--- src/rtl/updi_break_detect.sv ---
// UPDI break / double-break detector.
// Measures low and high run lengths on the sampled UPDI line. One counter is
// shared by all states. The detector pulses break_det when a low run of at
// least BREAK_CLK samples ends. It pulses double_break_det together with
// break_det when a second such run follows a gap of at most GAP_MAX_CLK high
// samples.
// Optional macro UPDI_BREAK_SYNC_EN: passes rx through a 2-flop synchronizer,
// which adds 2 cycles of latency. The run-length thresholds do not change.
module updi_break_detect #(
    parameter int unsigned BREAK_CLK   = 10,
    parameter int unsigned GAP_MAX_CLK = 20
) (
    input  logic clk,
    input  logic rst,
    input  logic en,
    input  logic rx,
    output logic busy,
    output logic break_det,
    output logic double_break_det
);

    localparam int unsigned MaxClk = (BREAK_CLK > GAP_MAX_CLK) ? BREAK_CLK : GAP_MAX_CLK;
    localparam int unsigned CntW   = $clog2(MaxClk + 2);

    localparam logic [CntW-1:0] CntOne   = CntW'(1);
    localparam logic [CntW-1:0] CntSat   = {CntW{1'b1}};
    localparam logic [CntW-1:0] BreakThr = CntW'(BREAK_CLK);
    localparam logic [CntW-1:0] GapThr   = CntW'(GAP_MAX_CLK);

    typedef enum logic [1:0] {
        StIdle = 2'd0,
        StLow1 = 2'd1,
        StGap  = 2'd2,
        StLow2 = 2'd3
    } state_e;

    state_e          r_state;
    state_e          w_state_d;
    logic [CntW-1:0] r_cnt;
    logic [CntW-1:0] w_cnt_d;
    logic [CntW-1:0] w_cnt_inc;
    logic            r_break_det;
    logic            r_double_det;
    logic            w_break_d;
    logic            w_double_d;
    logic            w_s;

`ifdef UPDI_BREAK_SYNC_EN
    logic [1:0] r_sync;

    // Two-flop synchronizer; preset high so reset release never looks like a low
    always_ff @(posedge clk or posedge rst) begin
        if (rst) begin
            r_sync <= 2'b11;
        end else begin
            r_sync <= {r_sync[0], rx};
        end
    end

    assign w_s = r_sync[1];
`else
    assign w_s = rx;
`endif

    // Saturating increment of the shared run counter
    assign w_cnt_inc = (r_cnt == CntSat) ? r_cnt : r_cnt + CntOne;

    // State, counter and registered pulse outputs
    always_ff @(posedge clk or posedge rst) begin
        if (rst) begin
            r_state      <= StIdle;
            r_cnt        <= '0;
            r_break_det  <= 1'b0;
            r_double_det <= 1'b0;
        end else begin
            r_state      <= w_state_d;
            r_cnt        <= w_cnt_d;
            r_break_det  <= w_break_d;
            r_double_det <= w_double_d;
        end
    end

    // Next-state, next-count and pulse decisions
    always_comb begin
        w_state_d  = r_state;
        w_cnt_d    = r_cnt;
        w_break_d  = 1'b0;
        w_double_d = 1'b0;

        if (!en) begin
            // Disable wins in every state and suppresses any pending pulse
            w_state_d = StIdle;
            w_cnt_d   = '0;
        end else begin
            unique case (r_state)
                StIdle: begin
                    if (!w_s) begin
                        w_state_d = StLow1;
                        w_cnt_d   = CntOne;
                    end
                end
                StLow1: begin
                    if (!w_s) begin
                        w_cnt_d = w_cnt_inc;
                    end else if (r_cnt >= BreakThr) begin
                        // The rising sample is the first high of the gap
                        w_state_d = StGap;
                        w_cnt_d   = CntOne;
                        w_break_d = 1'b1;
                    end else begin
                        w_state_d = StIdle;
                        w_cnt_d   = '0;
                    end
                end
                StGap: begin
                    if (!w_s) begin
                        w_state_d = StLow2;
                        w_cnt_d   = CntOne;
                    end else if (r_cnt >= GapThr) begin
                        // One high sample past the allowed gap
                        w_state_d = StIdle;
                        w_cnt_d   = '0;
                    end else begin
                        w_cnt_d = w_cnt_inc;
                    end
                end
                StLow2: begin
                    if (!w_s) begin
                        w_cnt_d = w_cnt_inc;
                    end else begin
                        // A third break always starts a fresh sequence from idle
                        w_state_d  = StIdle;
                        w_cnt_d    = '0;
                        w_break_d  = (r_cnt >= BreakThr);
                        w_double_d = (r_cnt >= BreakThr);
                    end
                end
                default: begin
                    w_state_d = StIdle;
                    w_cnt_d   = '0;
                end
            endcase
        end
    end

    // Output decode
    always_comb begin
        busy             = (r_state != StIdle);
        break_det        = r_break_det;
        double_break_det = r_double_det;
    end

endmodule

--- config.mk ---
export PLATFORM = ihp-sg13g2
export DESIGN_NAME = updi_break_detect
export DESIGN_NICKNAME = d
export VERILOG_FILES = /design/src/rtl/updi_break_detect.sv
export SDC_FILE = /design/constraint.sdc
export NUM_CORES = 1
export LEC_CHECK = 0
export ABC_CLOCK_PERIOD_IN_PS = 1090
export BUFFER_PORTS_ARGS = -buffer_cell sg13g2_buf_4
export CORE_AREA = 25 25 88 91
export DETAILED_ROUTE_END_ITERATION = 7
export DIE_AREA = 0 0 113 116
export REMOVE_ABC_BUFFERS = 1
export SETUP_SLACK_MARGIN = 0.2
export SYNTH_ARGS = -nofsm -noshare
export SYNTH_HDL_FRONTEND = slang
export SYNTH_SLANG_ARGS = --single-unit
--- constraint.sdc ---
create_clock -name clk -period 1.09 [get_ports clk]
set_input_delay 0.109 -clock clk [delete_from_list [all_inputs] [get_ports clk]]
set_output_delay 0.109 -clock clk [all_outputs]
set_load 0.1 [all_outputs]
--- ihp-sg13g2_excerpts/config.mk ---
# From ihp-sg13g2/config.mk (excerpt)
# The design's config.mk overrides what is set with ?=.
export DONT_USE_CELLS += \
sg13g2_lgcp_1 \
sg13g2_sighold \
sg13g2_slgcp_1 \
sg13g2_dfrbp_2
export IO_PLACER_V ?= Metal2
export IO_PLACER_H ?= Metal3
export CORE_MARGIN ?= 17.5
export PLACE_DENSITY ?= 0.65
export MIN_ROUTING_LAYER    ?= Metal2
export MAX_ROUTING_LAYER    ?= Metal5
--- ihp-sg13g2_excerpts/tech.lef ---
# From ihp-sg13g2/lef/sg13g2_tech.lef (excerpt)
LAYER Metal1
  TYPE ROUTING ;
  DIRECTION HORIZONTAL ;
  PITCH 0.42 ;
  WIDTH 0.16 ;
END Metal1
LAYER Metal2
  TYPE ROUTING ;
  DIRECTION VERTICAL ;
  PITCH 0.48 ;
  WIDTH 0.20 ;
END Metal2
LAYER Metal3
  TYPE ROUTING ;
  DIRECTION HORIZONTAL ;
  PITCH 0.42 ;
  WIDTH 0.20 ;
END Metal3
LAYER Metal4
  TYPE ROUTING ;
  DIRECTION VERTICAL ;
  PITCH 0.48 ;
  WIDTH 0.20 ;
END Metal4
LAYER Metal5
  TYPE ROUTING ;
  DIRECTION HORIZONTAL ;
  PITCH 0.42 ;
  WIDTH 0.20 ;
END Metal5
# From ihp-sg13g2/lef/sg13g2_stdcell.lef (excerpt)
SITE CoreSite
  CLASS CORE ;
  SIZE 0.48 BY 3.78 ;
END CoreSite
--- ihp-sg13g2_excerpts/setRC.tcl ---
# From ihp-sg13g2/setRC.tcl (excerpt)
# kohm/um and pF/um, for estimates until the routed wires are extracted.
set_layer_rc -layer Metal2 -resistance 2.53519E-03 -capacitance 1.69121E-04
set_layer_rc -layer Metal3 -resistance 1.54329E-03 -capacitance 1.82832E-04
set_layer_rc -layer Metal4 -resistance 6.31424E-04 -capacitance 1.66454E-04
set_layer_rc -layer Metal5 -resistance 6.84051E-04 -capacitance 8.57431E-05
set_wire_rc -signal -resistance 2.07259E-03 -capacitance 1.73072E-04
set_wire_rc -clock -resistance 2.48603E-03 -capacitance 1.44812E-04
--- ihp-sg13g2_excerpts/cells.lib ---
/* Excerpt of the cell library that the flow read, with its values unchanged. Cells: for some kinds
   of gate, the type with the most instances after synthesis of the first run. Some cells of the
   worst setup path after layout of the first run are included. Delay tables are given for some arcs
   of that path. Other cells, attributes and tables are omitted. */
/* ihp-sg13g2/lib/sg13g2_stdcell_typ_1p20V_25C.lib */
library (sg13g2_stdcell_typ_1p20V_25C) {
  delay_model : table_lookup;
  capacitive_load_unit (1,pf);
  leakage_power_unit : "1pW";
  time_unit : "1ns";
  voltage_unit : "1V";
  input_threshold_pct_fall : 50;
  input_threshold_pct_rise : 50;
  nom_temperature : 25;
  nom_voltage : 1.2;
  output_threshold_pct_fall : 50;
  output_threshold_pct_rise : 50;
  slew_lower_threshold_pct_fall : 20;
  slew_lower_threshold_pct_rise : 20;
  slew_upper_threshold_pct_fall : 80;
  slew_upper_threshold_pct_rise : 80;
  operating_conditions (sg13g2_stdcell_typ_1p20V_25C) {
    process : 1;
    temperature : 25;
    voltage : 1.2;
  }
  lu_table_template (TIMING_DELAY_7x7ds1) {
    variable_1 : input_net_transition;
    variable_2 : total_output_net_capacitance;
  }
  cell (sg13g2_dfrbpq_1) {
    area : 48.9888;
    cell_leakage_power : 510.516;
    pin (Q) {
      direction : "output";
      function : "IQ";
    }
    pin (CLK) {
      direction : "input";
      capacitance : 0.00276968;
    }
    pin (D) {
      direction : "input";
      capacitance : 0.00141962;
    }
    pin (RESET_B) {
      direction : "input";
      capacitance : 0.00508666;
    }
    ff (IQ,IQN) {
      clear : "RESET_B'";
      clocked_on : "CLK";
      next_state : "D";
    }
  }
  cell (sg13g2_dfrbpq_2) {
    area : 50.8032;
    pin (Q) {
      direction : "output";
      function : "IQ";
      timing () {
        related_pin : "CLK";
        timing_sense : non_unate;
        timing_type : rising_edge;
        cell_rise (TIMING_DELAY_7x7ds1) {
          index_1 ("0.0186, 0.0966, 0.174, 0.3294, 0.6408, 1.263, 2.5074");
          index_2 ("0.001, 0.0468, 0.078, 0.1296, 0.216, 0.36, 0.6");
          values ( \
            "0.167479, 0.239245, 0.282804, 0.354412, 0.474129, 0.673521, 1.006", \
            "0.205028, 0.276785, 0.320311, 0.392013, 0.511729, 0.711206, 1.04357", \
            "0.230715, 0.302456, 0.345941, 0.417511, 0.537241, 0.736556, 1.0695", \
            "0.269105, 0.340814, 0.384362, 0.455974, 0.575667, 0.774967, 1.10725", \
            "0.3243, 0.396061, 0.439583, 0.511148, 0.630938, 0.830225, 1.16242", \
            "0.400433, 0.47233, 0.515871, 0.587529, 0.707205, 0.906748, 1.23883", \
            "0.502744, 0.575123, 0.618683, 0.690349, 0.810033, 1.00941, 1.34157" \
          );
        }
      }
    }
    pin (CLK) {
      direction : "input";
      capacitance : 0.00277906;
    }
    pin (D) {
      direction : "input";
      capacitance : 0.00142328;
    }
    pin (RESET_B) {
      direction : "input";
      capacitance : 0.00513072;
    }
    ff (IQ,IQN) {
      clear : "RESET_B'";
      clocked_on : "CLK";
      next_state : "D";
    }
  }
  cell (sg13g2_inv_1) {
    area : 5.4432;
    cell_leakage_power : 63.0032;
    pin (Y) {
      direction : "output";
      function : "!(A)";
    }
    pin (A) {
      direction : "input";
      capacitance : 0.00286745;
    }
  }
  cell (sg13g2_nand3_1) {
    area : 9.072;
    cell_leakage_power : 87.1848;
    pin (Y) {
      direction : "output";
      function : "!(A*B*C)";
    }
    pin (A) {
      direction : "input";
      capacitance : 0.00287977;
    }
    pin (B) {
      direction : "input";
      capacitance : 0.00300949;
    }
    pin (C) {
      direction : "input";
      capacitance : 0.00297917;
    }
  }
  cell (sg13g2_o21ai_1) {
    area : 9.072;
    cell_leakage_power : 126.64;
    pin (Y) {
      direction : "output";
      function : "!((A1+A2)*B1)";
      timing () {
        related_pin : "A1";
        timing_sense : negative_unate;
        timing_type : combinational;
        cell_rise (TIMING_DELAY_7x7ds1) {
          index_1 ("0.0186, 0.0966, 0.174, 0.3294, 0.6408, 1.263, 2.5074");
          index_2 ("0.001, 0.0234, 0.039, 0.0648, 0.108, 0.18, 0.3");
          values ( \
            "0.0668415, 0.223627, 0.330984, 0.508018, 0.804765, 1.29807, 2.12143", \
            "0.0953483, 0.256032, 0.363672, 0.540956, 0.837477, 1.33134, 2.15476", \
            "0.113884, 0.283765, 0.391799, 0.569293, 0.86581, 1.36012, 2.18272", \
            "0.14018, 0.334521, 0.447091, 0.626565, 0.923634, 1.41808, 2.24234", \
            "0.177062, 0.419033, 0.545726, 0.737104, 1.04045, 1.5361, 2.35958", \
            "0.230108, 0.545586, 0.69841, 0.92049, 1.25197, 1.76604, 2.59242", \
            "0.311662, 0.729801, 0.929623, 1.20332, 1.59581, 2.17108, 3.04503" \
          );
        }
      }
    }
    pin (A1) {
      direction : "input";
      capacitance : 0.00337155;
    }
    pin (A2) {
      direction : "input";
      capacitance : 0.0033406;
    }
    pin (B1) {
      direction : "input";
      capacitance : 0.00320963;
    }
  }
}
Yosys cells after proc, flatten, opt, wreduce, memory -nomap -nowiden

Cells that the tools add are included.

Register bits: 9
Output and inout bits: 3
Logic and storage cells: 42

$add $sub $neg: 1
$lt $le $gt $ge: 2
Eq/ne operators: 8
Mux-type cells: 24
Reduce and logical (&&, ||, !) cells: 3

Operators by type and width:

| cell                                                 | number |
|---|---|
| two-way mux 5 bit                                    | 7 |
| one-hot mux 5 bit (4 select lines)                   | 1 |
| two-way mux 2 bit                                    | 7 |
| inequality test 3 bit (second input constant)        | 3 |
| one-hot mux 2 bit (4 select lines)                   | 1 |
| two-way mux 1 bit                                    | 7 |
| adder 5 x 1 -> 5 bit (second input constant)         | 1 |
| equality test 5 bit (second input constant)          | 1 |
| >= comparator 5 x 4 -> 1 bit (second input constant) | 1 |
| >= comparator 5 bit (second input constant)          | 1 |
| equality test 2 bit (second input constant)          | 2 |
| inequality test 4 bit (second input constant)        | 1 |
| AND reduction 4 bit                                  | 1 |
| equality test 2 x 1 -> 1 bit (second input constant) | 1 |
| zero test 2 bit                                      | 1 |
| one-hot mux 1 bit (2 select lines)                   | 1 |
| nonzero test 2 bit                                   | 1 |

Longest topological paths before layout

Gate-level depths: netlist of the first run.

Depth in word-level cells: 6
Depth in mapped cells: 5

Worst setup path after synthesis of the first run

Ideal clock, no wire load.

Path type: reg2reg
Start: reg r_cnt[2]
End: reg r_state[1]
Data arrival time: 668 ps
Required time: 967 ps
Slack: 298 ps
Cell stages (with the launch flop): 6
Buffers on the path: 1
Clock period less this slack: 792 ps
Cell sequence: dfrbpq_1 -> o21ai_1 -> a21o_2 -> buf_8 -> o21ai_1 -> a21oi_1

Cells in the longest elaborated chain, start to end: 5
Elaborated cells between the ends (all ways): 8
Classes of those cells: order compare (2); eq/ne (1); mux (4); reduce/logical (1)

Ends and longest elaborated chain:

| what                               | RTL line | text |
|---|---|---|
| from (decl)                        | 39       | `logic [CntW-1:0] r_cnt;` |
| from (signal assigned)             | 77       | `r_cnt <= w_cnt_d;` |
| >= comparator 5 x 4 -> 1 bit       | 105      | `end else if (r_cnt >= BreakThr) begin` |
| two-way mux 2 bit                  | 105      |  |
| two-way mux 2 bit                  | 103      | `if (!w_s) begin` |
| one-hot mux 2 bit (4 select lines) | 95       | `unique case (r_state)` |
| two-way mux 2 bit                  | 90       | `if (!en) begin` |
| to (signal assigned)               | 71       | `r_state <= StIdle;` |
| to (signal assigned)               | 76       | `r_state <= w_state_d;` |
| to (decl)                          | 37       | `state_e r_state;` |

Parallel ways exist; a longest one is shown, timed or not. The select of a mux whose other input is x is not followed.
A chain may end at the register's enable or synchronous reset.

Final worst setup path of the first run

Same ends and word-level chain as after synthesis.

The excerpt's cells in the synthesized netlist of the first run

Instances and area:

| cell type        | number | total area (sq um) |
|---|---|---|
| dfrbpq_1         | 9      | 440.9 |
| nand3_1          | 9      | 81.6 |
| inv_1            | 7      | 38.1 |
| o21ai_1          | 6      | 54.4 |
| other types (12) | 28     | 281.0 |
| all cells        | 59     | 896.1 |

Slew, load and delay along the final worst setup path of the first run

With extracted wires. A load is pins plus wire; the timer also models wire resistance, so a delay can differ from the table's value at that load.

Path type: reg2reg
Clock arrival at the launching flip-flop: 0.1542 ns

Arcs:

| cell type | pins   | transitions | wire delay to the input (ns) | input transition (ns) | load (pF) | arc delay (ns) | arrival at the output (ns) |
|---|---|---|---|---|---|---|---|
| dfrbpq_2  | CLK->Q | rise->rise  | 0.0000                       | 0.0561                | 0.0322    | 0.2343         | 0.3885 |
| o21ai_1   | A2->Y  | rise->fall  | 0.0002                       | 0.0760                | 0.0038    | 0.0691         | 0.4577 |
| a21o_2    | A2->X  | fall->fall  | 0.0000                       | 0.0458                | 0.0305    | 0.1867         | 0.6444 |
| o21ai_1   | A1->Y  | fall->rise  | 0.0001                       | 0.0718                | 0.0058    | 0.1205         | 0.7651 |
| a21oi_1   | A2->Y  | rise->fall  | 0.0001                       | 0.0940                | 0.0025    | 0.0786         | 0.8437 |

Data arrival time: 0.8437 ns
Required time: 1.1279 ns
Slack: 0.2842 ns

==> flow_summary.json, run 1 <==
{
  "status": "finished, final reports clean",
  "grt_pass1_wl_mm": 2.53,
  "startpoint_type": "flip-flop",
  "drt-initial-drc-count": 39,
  "clk_latency_ps": 150,
  "insertedDiodeCount": 0,
  "use_metal2": 0.0520,
  "ant_nets": 0,
  "setup_viol": 0,
  "power_density_nw_per_um2": 610,
  "slew_violations": 0,
  "yosysSeqAreaShare": 0.492,
  "coreArea_um2": 4010,
  "grt_pass1_vias": 437,
  "antenna_found_initial": 0,
  "worstPathArrival_ps": 840,
  "drt-total-wl_mm": 1.48,
  "p_sw_uw": 100,
  "drv_cap": 0,
  "die_w_um": 113,
  "busiest_layer": "Metal2",
  "worstMarginPinSlew_ps": 146,
  "p_clk_frac": 0.203,
  "combPwrFrac": 0.070,
  "rows": 17,
  "cts_tree": "done",
  "cts_inserted_buffers": 3,
  "routabilityCongestion": 0.464,
  "yosysWarningCount": 1,
  "setup_tns_ps": 0,
  "netlist_instances": 59,
  "syn_area_um2": 896,
  "area.growth.synth_to_final_pct": 14.4,
  "power.share.switching": 0.161,
  "drc_errors": 0,
  "worstSetupPathType": "reg2reg",
  "power_uw": 625,
  "path_clk_slew_ps": 60,
  "htree_levels": 1,
  "final_cell_mix": "nand3_1, inv_1, buf_4",
  "vias_per_cell": 6.54,
  "cp_max_fo": 8,
  "metal3_usage": 0.0221,
  "grt_max_degree": 9,
  "synth_mux_area_frac": 0,
  "post-route-period-util": 0.739,
  "leakage_uw": 0.189,
  "grtUsageTotal": 0.0178,
  "grt_overflow": 0,
  "mostFrequentLayoutCell": "nand3_1",
  "num_io_pins": 7,
  "grt_util_metal4": 0,
  "yosys.area_share.simple": 0.257,
  "layout_min_cycle_time_ps": 806,
  "r2r_setup_slack_ps": 280,
  "hp-class": "in2reg",
  "root_buffer": "buf_2",
  "relSlewSlack": 0.942,
  "irDropWorstVdd_mv": 2.86,
  "cts.sinks": 9,
  "synth_compound_area_frac": 0.182,
  "first_pass_iters": 4,
  "n_tap_cell": 0,
  "drive_gt1_frac": 0.243,
  "hpwlAfterDp_mm": 1.18,
  "crit_required_ps": 1130,
  "synth-seq-cells": 9,
  "vias": 458,
  "die_h_um": 116,
  "numPortBuffers": 6,
  "drv_fanout": 0,
  "endpoint_kind": "flip-flop",
  "grt_setup_unrepaired": "false",
  "avgRoutedWirePerCell_um": 21.1,
  "fmax_mhz": 1240,
  "fill_cells": 279,
  "nNetsFinal": 75,
  "die_area_um2": 13100,
  "finClkSkew_ps": 3.49,
  "avgSynthCellArea_um2": 15.2,
  "power_frac_seq": 0.727,
  "cts_buffer_depth": 2,
  "start_util": 0.224,
  "synth-xor-area-share": 0,
  "synth_comb_area_leader": "simple AND/OR/NAND/NOR gates",
  "hold_viol": 0,
  "ys_types": 16,
  "internal_power_uw": 524
}
## registers in the layout (all words and copies together), names as in the netlist
signal / cells
double_break_det: 1
break_det: 1
r_cnt: 5
r_state: 2
## power groups by stage
stage	clock network (µW)	logic, µW	registers, µW
CTS	132	41.7	453
global placement	0	41.2	461
finish	127	43.9	454
global route	143	48.4	454
detailed placement	0	41.7	460
floorplan	0	25.4	459
## Yosys cell counts (all sizes together)
| library cell | n | area (µm²) |
|---|---|---|
| and2 | 3 | 27.2 |
| nand3 | 9 | 81.6 |
| buf | 1 | 23.6 |
| a21oi | 3 | 27.2 |
| nand4 | 3 | 32.7 |
| a21o | 2 | 27.2 |
| nor2b | 2 | 18.1 |
| o21ai | 6 | 54.4 |
| nand2b | 1 | 9.07 |
| nor2 | 4 | 32.7 |
| a22oi | 5 | 54.2 |
| dfrbpq | 9 | 441 |
| inv | 7 | 38.1 |
| nand2 | 4 | 29.0 |
## through the flow
step	instance area, µm²	cells	setup slack, ps	utilization	hold WS (ps)
detailed placement	967	65	222	0.241	276
global placement	967	65	219	0.241	271
floorplan	873	58	340	-	165
CTS	1000	69	215	0.249	109
finish	1030	70	284	0.256	113
global route	1030	70	224	0.256	108
## critical path: stages, from the launching register on
cell and delay (ps):
dfrbpq_2 230, o21ai_1 70, a21o_2 190, o21ai_1 120, a21oi_1 80
## cell families (layout without fill, tap and decap cells)
| group | after synthesis | in the layout |
|---|---|---|
| AOI/OAI and AO/OA | 16 | 16 |
| buffers and inverters | 8 | 19 |
| DFF | 9 | 9 |
| and+or+nand+nor | 26 | 26 |
## timing repair
action	4_1_cts	5_1_grt
setup endpoints to repair	0	6
setup buffers	0	1
hold buffers	0	0
resized for setup	0	5
## layer usage
| metal | up-vias | routed length (µm) |
|---|---|---|
| Metal1 | 238 | - |
| Metal2 | 208 | 826 |
| Metal3 | 12 | 594 |
| Metal4 | 0 | 57 |
| Metal5 | - | 0 |
## final cells by class
| cell class | count | area, µm² | area share |
|---|---|---|---|
| Timing Repair Buffer | 8 | 109 | 0.106 |
| Sequential cell | 9 | 448 | 0.437 |
| Inverter | 7 | 38.1 | 0.0372 |
| Clock buffer | 3 | 27.2 | 0.0265 |
| Clock inverter | 1 | 5.44 | 0.00531 |
| Multi-Input combinational cell | 42 | 397 | 0.388 |
## final timing paths
kind | start | endpoint | cells past startpoint
min reg2reg | r_state[1] | double_break_det | 1
max reg2reg | r_cnt[2] | r_state[1] | 4
min | rx | r_state[0] | 2
max | r_cnt[2] | r_state[1] | 4
min in group asynchronous | rst | break_det | 2
max in group asynchronous | rst | r_cnt[4] | 3
Power figures use the tool's default switching activity.
==> run 2, diff against run 1 <==
Settings changed: ABC_CLOCK_PERIOD_IN_PS 1090 to 800.
Clock period 1.09 ns to 0.8 ns, I/O delays scaled along.
==> run 2 against run 1 <==
  * Critical path depth stayed put
  * Clock power grew 41%
  * First-iteration DRC count is the same
  * Combinational power up 100%
  * Register-to-register slack got worse by 270 ps
  * Sequential share of layout area is 6.6 points lower
  * Critical path type unchanged
  * Largest cell class unchanged
  * Largest power group unchanged
==> flow_summary.json, run 2 (synthesis results as in run 1) <==
{
  "status": "finished, final reports clean",
  "hold_buffers": 0,
  "post-place-ws_ps": -8.36,
  "drt-metal2-wl_mm": 1.07,
  "setup_viol": 0,
  "htree_levels": 1,
  "combPwrFrac": 0.099,
  "n_tap_cell": 0,
  "mostFrequentLayoutCell": "buf_1",
  "grt_overflow": 0,
  "drive_gt1_frac": 0.301,
  "fin_area_um2": 1210,
  "die_h_um": 116,
  "path_clk_slew_ps": 60,
  "insertedDiodeCount": 0,
  "drv_fanout": 0,
  "hold_viol": 0,
  "p_sw_uw": 151,
  "power.share.switching": 0.171,
  "drc_errors": 0,
  "irDropWorstVdd_mv": 5.22,
  "crit_path_cell_trace": "o21ai_1, a21o_2, a22oi_1, o21ai_1",
  "area.growth.synth_to_final_pct": 34.6,
  "ant_nets": 0,
  "leakage_uw": 0.181,
  "cp_max_fo": 8,
  "fmax_mhz": 1270,
  "largest_reg_flops": 5,
  "r2r_setup_slack_ps": 10,
  "cts.sinks": 9,
  "crit_required_ps": 840,
  "coreArea_um2": 4010,
  "worstMarginPinSlew_ps": 163,
  "crit_top_cell": "o21ai_1",
  "startpoint": "r_cnt[2]",
  "final_cell_mix": "buf_1, nand3_1, inv_1",
  "worstSetupPathType": "reg2reg",
  "nNetsFinal": 88,
  "grt_setup_unrepaired": "true",
  "p_clk_frac": 0.202,
  "slew_violations": 0,
  "fill_cells": 277,
  "startpoint_type": "flip-flop",
  "endpoint_kind": "flip-flop",
  "avgRoutedWirePerCell_um": 21.1,
  "numPortBuffers": 6,
  "max_stage_delay_ps": 210,
  "post-route-period-util": 0.983,
  "grt_pass1_vias": 465,
  "clk_latency_ps": 160,
  "drv_cap": 0,
  "layout_min_cycle_time_ps": 786,
  "final_util": 0.301,
  "drt-total-wl_mm": 1.76,
  "top_register": "r_cnt",
  "r2r_end": "r_cnt[0]",
  "grt_max_degree": 9,
  "metal4_length_um": 61,
  "power_density_nw_per_um2": 733,
  "cts_inserted_buffers": 3,
  "internal_power_uw": 733,
  "critPathBufInv": 0,
  "worstPathArrival_ps": 820,
  "num_io_pins": 7,
  "top_regs": "r_cnt x5, r_state x2",
  "regArea_um2": 448,
  "routabilityCongestion": 0.458,
  "grtUsageTotal": 0.0193,
  "power_frac_seq": 0.698,
  "cp_top_family": "compound AO/OA/AOI/OAI gates",
  "grt_pass1_wl_mm": 2.71,
  "cts_buffer_depth": 2,
  "placed_cell_area_um2": 1070,
  "vias_per_cell": 5.80,
  "hpwlAfterDp_mm": 1.34,
  "multi_input_area_um2": 408,
  "first_pass_iters": 4,
  "setup_slack_ps": 13.5,
  "antenna_found_initial": 0,
  "rows": 17,
  "metal3WireLength_um": 627,
  "endpoint": "r_cnt[0]",
  "root_buffer": "buf_2",
  "r2r.worst_path.cells": 4,
  "cts_tree": "done",
  "finClkSkew_ps": 3.97,
  "crit_slowest_cell": "dfrbpq_2",
  "start_util": 0.224,
  "drt-initial-drc-count": 39,
  "die_area_um2": 13100,
  "min_path_cells": 2,
  "r2r_start": "r_cnt[2]",
  "relSlewSlack": 0.935,
  "vias": 481,
  "die_w_um": 113,
  "power_uw": 884,
  "hp-class": "in2reg",
  "path_depth": 4
}
## run 2: cell count changes in the layout (fill, tap and decap cells not counted), moves of 3 or more
cell   previous run  this run
buf_8             0         3
buf_1             1        10
buf_2             3         6
buf_4             7         4
## run 2: final cells by class
cell class,instances,share of cell area
clock buffer,3,0.0226
clock inverter,1,0.00451
inverter,7,0.0361
multi-input combinational,42,0.338
sequential,9,0.371
timing repair buffer,21,0.227
## run 2: metrics by stage
step	setup TNS [ps]	hold slack (ps)	cells
finish	0	81.2	83
detailed placement	-8.36	245	75
floorplan	0	136	58
CTS	0	73.7	80
global placement	0	244	75
global route	-206	77.9	83
## run 2: timing repair
action / in CTS / in global routing
setup buffers: 1 / 3
pin swaps: 5 / 10
setup endpoints to repair: 9 / 11
gates resized for setup: 10 / 5
endpoints found under the hold margin: 0 / 0
## run 2: worst min path at each step
stage | slack, ps | startpoint | endpoint
detailed placement | 240 | rx | r_state[0]
finish | 80 | rx | r_state[0]
global placement | 240 | rx | r_state[0]
global route | 80 | rx | r_state[0]
floorplan | 140 | rx | r_state[0]
CTS | 70 | rx | r_state[0]
## run 2: routing by layer
layer,global-route usage,share of wire
Metal5,0,0
Metal4,0,0.035
Metal3,0.0238,0.36
Metal2,0.0570,0.61
## run 2: power groups by stage
stage / clock network, µW / registers, µW / logic, µW
floorplan: 0 / 625 / 34.7
finish: 179 / 617 / 87.8
CTS: 185 / 617 / 80.5
global placement: 0 / 625 / 73.2
detailed placement: 0 / 625 / 74.8
global route: 207 / 616 / 94.2
==> run 3, diff against run 2 <==
Settings changed: ABC_AREA from default to 1.
==> run 3 against run 2 <==
  * Die area unchanged
  * Final cell count rose by 19%
  * Sequential share of layout area shrank 3.0 points
  * The run now ends with negative setup slack unresolved
  * Power up 7.1%
  * Sequential power up 2%
  * Clock skew grew 3.5 ps
  * Critical endpoint is now r_cnt[3]
  * Highest routed layer unchanged
  * Non-clock buffer count is 5 higher
  * Largest cell class is now multi-input gates
  * Critical path type unchanged
  * Flip-flop and latch count is the same
  * Combinational power grew 54%
  * Critical path depth increased by 3
==> flow_summary.json, run 3 <==
{
  "cp_top_family": "simple AND/OR/NAND/NOR gates",
  "rows": 17,
  "largest_reg_flops": 5,
  "cp_max_fo": 4,
  "synth_top_area_cell": "dfrbpq_1",
  "violations": "negative setup slack",
  "top_regs": "r_cnt x5, r_state x2",
  "hp-class": "in2reg",
  "drt-metal2-wl_mm": 1.17,
  "crit_top_cell": "nor2_2",
  "drc_errors": 0,
  "clk_latency_ps": 160,
  "metal3_usage": 0.0274,
  "fill_cells": 270,
  "internal_power_uw": 760,
  "r2r.worst_path.cells": 7,
  "synth_area_leaders": "dfrbpq_1, nand2_1, a21oi_1",
  "layout_min_cycle_time_ps": 808,
  "hold_buffers": 0,
  "yosys_most_used_dff": "dfrbpq_1",
  "syn_area_um2": 947,
  "netlist_instances": 69,
  "max_stage_delay_ps": 220,
  "synth_commonest_cells": "nand2_1, dfrbpq_1, a21oi_1, inv_1, nor2_1",
  "power.share.switching": 0.197,
  "power_uw": 947,
  "r2r_setup_slack_ps": -8,
  "worstPathArrival_ps": 850,
  "p_sw_uw": 187,
  "use_metal2": 0.0517,
  "grt_pass1_wl_mm": 2.76,
  "hpwlAfterDp_mm": 1.32,
  "avgSynthCellArea_um2": 13.7,
  "power_frac_seq": 0.665,
  "grtUsageTotal": 0.0192,
  "drive_gt1_frac": 0.394,
  "r2r_start": "r_state[0]",
  "post-place-ws_ps": -26.5,
  "multi_input_area_um2": 472,
  "r2r_end": "r_cnt[3]",
  "worstMarginPinSlew_ps": 158,
  "irDropWorstVdd_mv": 2.62,
  "root_buffer": "buf_2",
  "htree_levels": 1,
  "power_density_nw_per_um2": 716,
  "drv_fanout": 0,
  "p_clk_frac": 0.193,
  "routabilityCongestion": 0.462,
  "die_w_um": 113,
  "crit_required_ps": 840,
  "placed_cell_area_um2": 1110,
  "crit_slowest_cell": "dfrbpq_2",
  "top_register": "r_cnt",
  "numPortBuffers": 6,
  "metal3WireLength_um": 665,
  "yosysWarningCount": 1,
  "hold_viol": 0,
  "hold_path_end": "r_cnt[0]",
  "avgRoutedWirePerCell_um": 19.3,
  "min_path_cells": 5,
  "start_util": 0.236,
  "nNetsFinal": 104,
  "grt_max_degree": 7,
  "cts.sinks": 9,
  "vias_per_cell": 5.46,
  "relSlewSlack": 0.937,
  "insertedDiodeCount": 0,
  "cts_tree": "done",
  "ant_nets": 0,
  "setup_slack_ps": -7.71,
  "n_tap_cell": 0,
  "critPathBufInv": 2,
  "worstSetupPathType": "reg2reg",
  "cts_inserted_buffers": 3,
  "num_io_pins": 7,
  "slew_violations": 0,
  "finClkSkew_ps": 7.50,
  "startpoint_type": "flip-flop",
  "vias": 541,
  "setup_viol": 1,
  "holdWs_ps": 183,
  "setup_tns_ps": -7.71,
  "antenna_found_initial": 0,
  "fin_area_um2": 1320,
  "busiest_layer": "Metal2",
  "grt_pass1_vias": 509,
  "post-route-period-util": 1.01,
  "drt-initial-drc-count": 29,
  "metal4_length_um": 70,
  "fmax_mhz": 1240,
  "cts_buffer_depth": 2,
  "grt_setup_unrepaired": "true",
  "path_clk_slew_ps": 60,
  "synth_top_area_frac": 0.466,
  "die_h_um": 116,
  "final_cell_mix": "nand2_1, buf_1, nand2_2, inv_1",
  "drt-total-wl_mm": 1.91,
  "endpoint_kind": "flip-flop",
  "leakage_uw": 0.175,
  "regArea_um2": 452,
  "yosysSeqAreaShare": 0.466,
  "area.growth.synth_to_final_pct": 39.7,
  "ys_types": 18,
  "coreArea_um2": 4010,
  "hp-start": "rx",
  "drv_cap": 0,
  "first_pass_iters": 4,
  "yosysMostFrequentCell": "nand2_1",
  "status": "complete, but fails checks",
  "die_area_um2": 13100,
  "grt_overflow": 0,
  "combPwrFrac": 0.142,
  "crit_path_cell_trace": "inv_4, nand2_2, nor2_2, inv_2, nand3_1, nor2_2, nor3_2",
  "grt_util_metal4": 0,
  "synth-seq-cells": 9
}
run 3: logic make-up (layout without fill, tap and decap cells):
group,count (synthesis),in the layout,synth area share
AOI/OAI and AO/OA,12,12,0.119
DFF,9,9,0.466
buffers and inverters,10,40,0.0766
and+or+nand+nor,38,38,0.339
run 3: power groups by stage:
stage / clock network, µW / logic, µW / registers [µW]
4_1_cts: 191 / 120 / 629
3_3_place_gp: 0 / 105 / 636
3_5_place_dp: 0 / 106 / 636
2_1_floorplan: 0 / 67.1 / 637
6_report: 183 / 135 / 629
5_1_grt: 204 / 146 / 629
run 3: timing repair:
action	in CTS	in global routing
pin swaps	4	4
resized for setup	13	8
setup buffers	8	2
endpoints found under the setup margin	10	12
gates cloned	0	0
endpoints found under the hold margin	0	0
run 3: worst max-delay path by stage:
stage / from / end / slack (ps) / depth (start not counted)
final: r_state[0] / r_cnt[3] / -8 / 7
after global routing: r_state[0] / r_cnt[3] / -60 / 7
after CTS: r_state[0] / r_cnt[3] / -8 / 7
after detailed placement: r_state[0] / r_cnt[3] / -30 / 7
after global placement: r_cnt[4] / r_state[1] / -10 / 8
after floorplan: r_state[0] / r_state[1] / -240 / 7
run 3: stage by stage:
step	cells	utilization
2_1_floorplan	69	-
3_3_place_gp	85	0.278
3_5_place_dp	85	0.278
4_1_cts	97	0.311
5_1_grt	99	0.330
6_report	99	0.330
run 3: layout make-up:
| type | instances | share of cell area |
|---|---|---|
| Clock buffer | 3 | 0.0206 |
| Clock inverter | 1 | 0.00412 |
| Inverter | 10 | 0.0549 |
| Multi-Input combinational cell | 50 | 0.357 |
| Sequential cell | 9 | 0.342 |
| Timing Repair Buffer | 26 | 0.222 |
run 3: per-layer routing:
metal   vias to the layer above  part of all wire
Metal1                      289                 -
Metal4                        0             0.037
Metal5                        -                 0
Metal2                      241              0.61
Metal3                       11              0.35
run 3: tightest hold or removal path: stages:
cell     delay, ps
buf_4           60
nand4_1         50
nand2_1         50
nand2_1         40
nand2_1         40
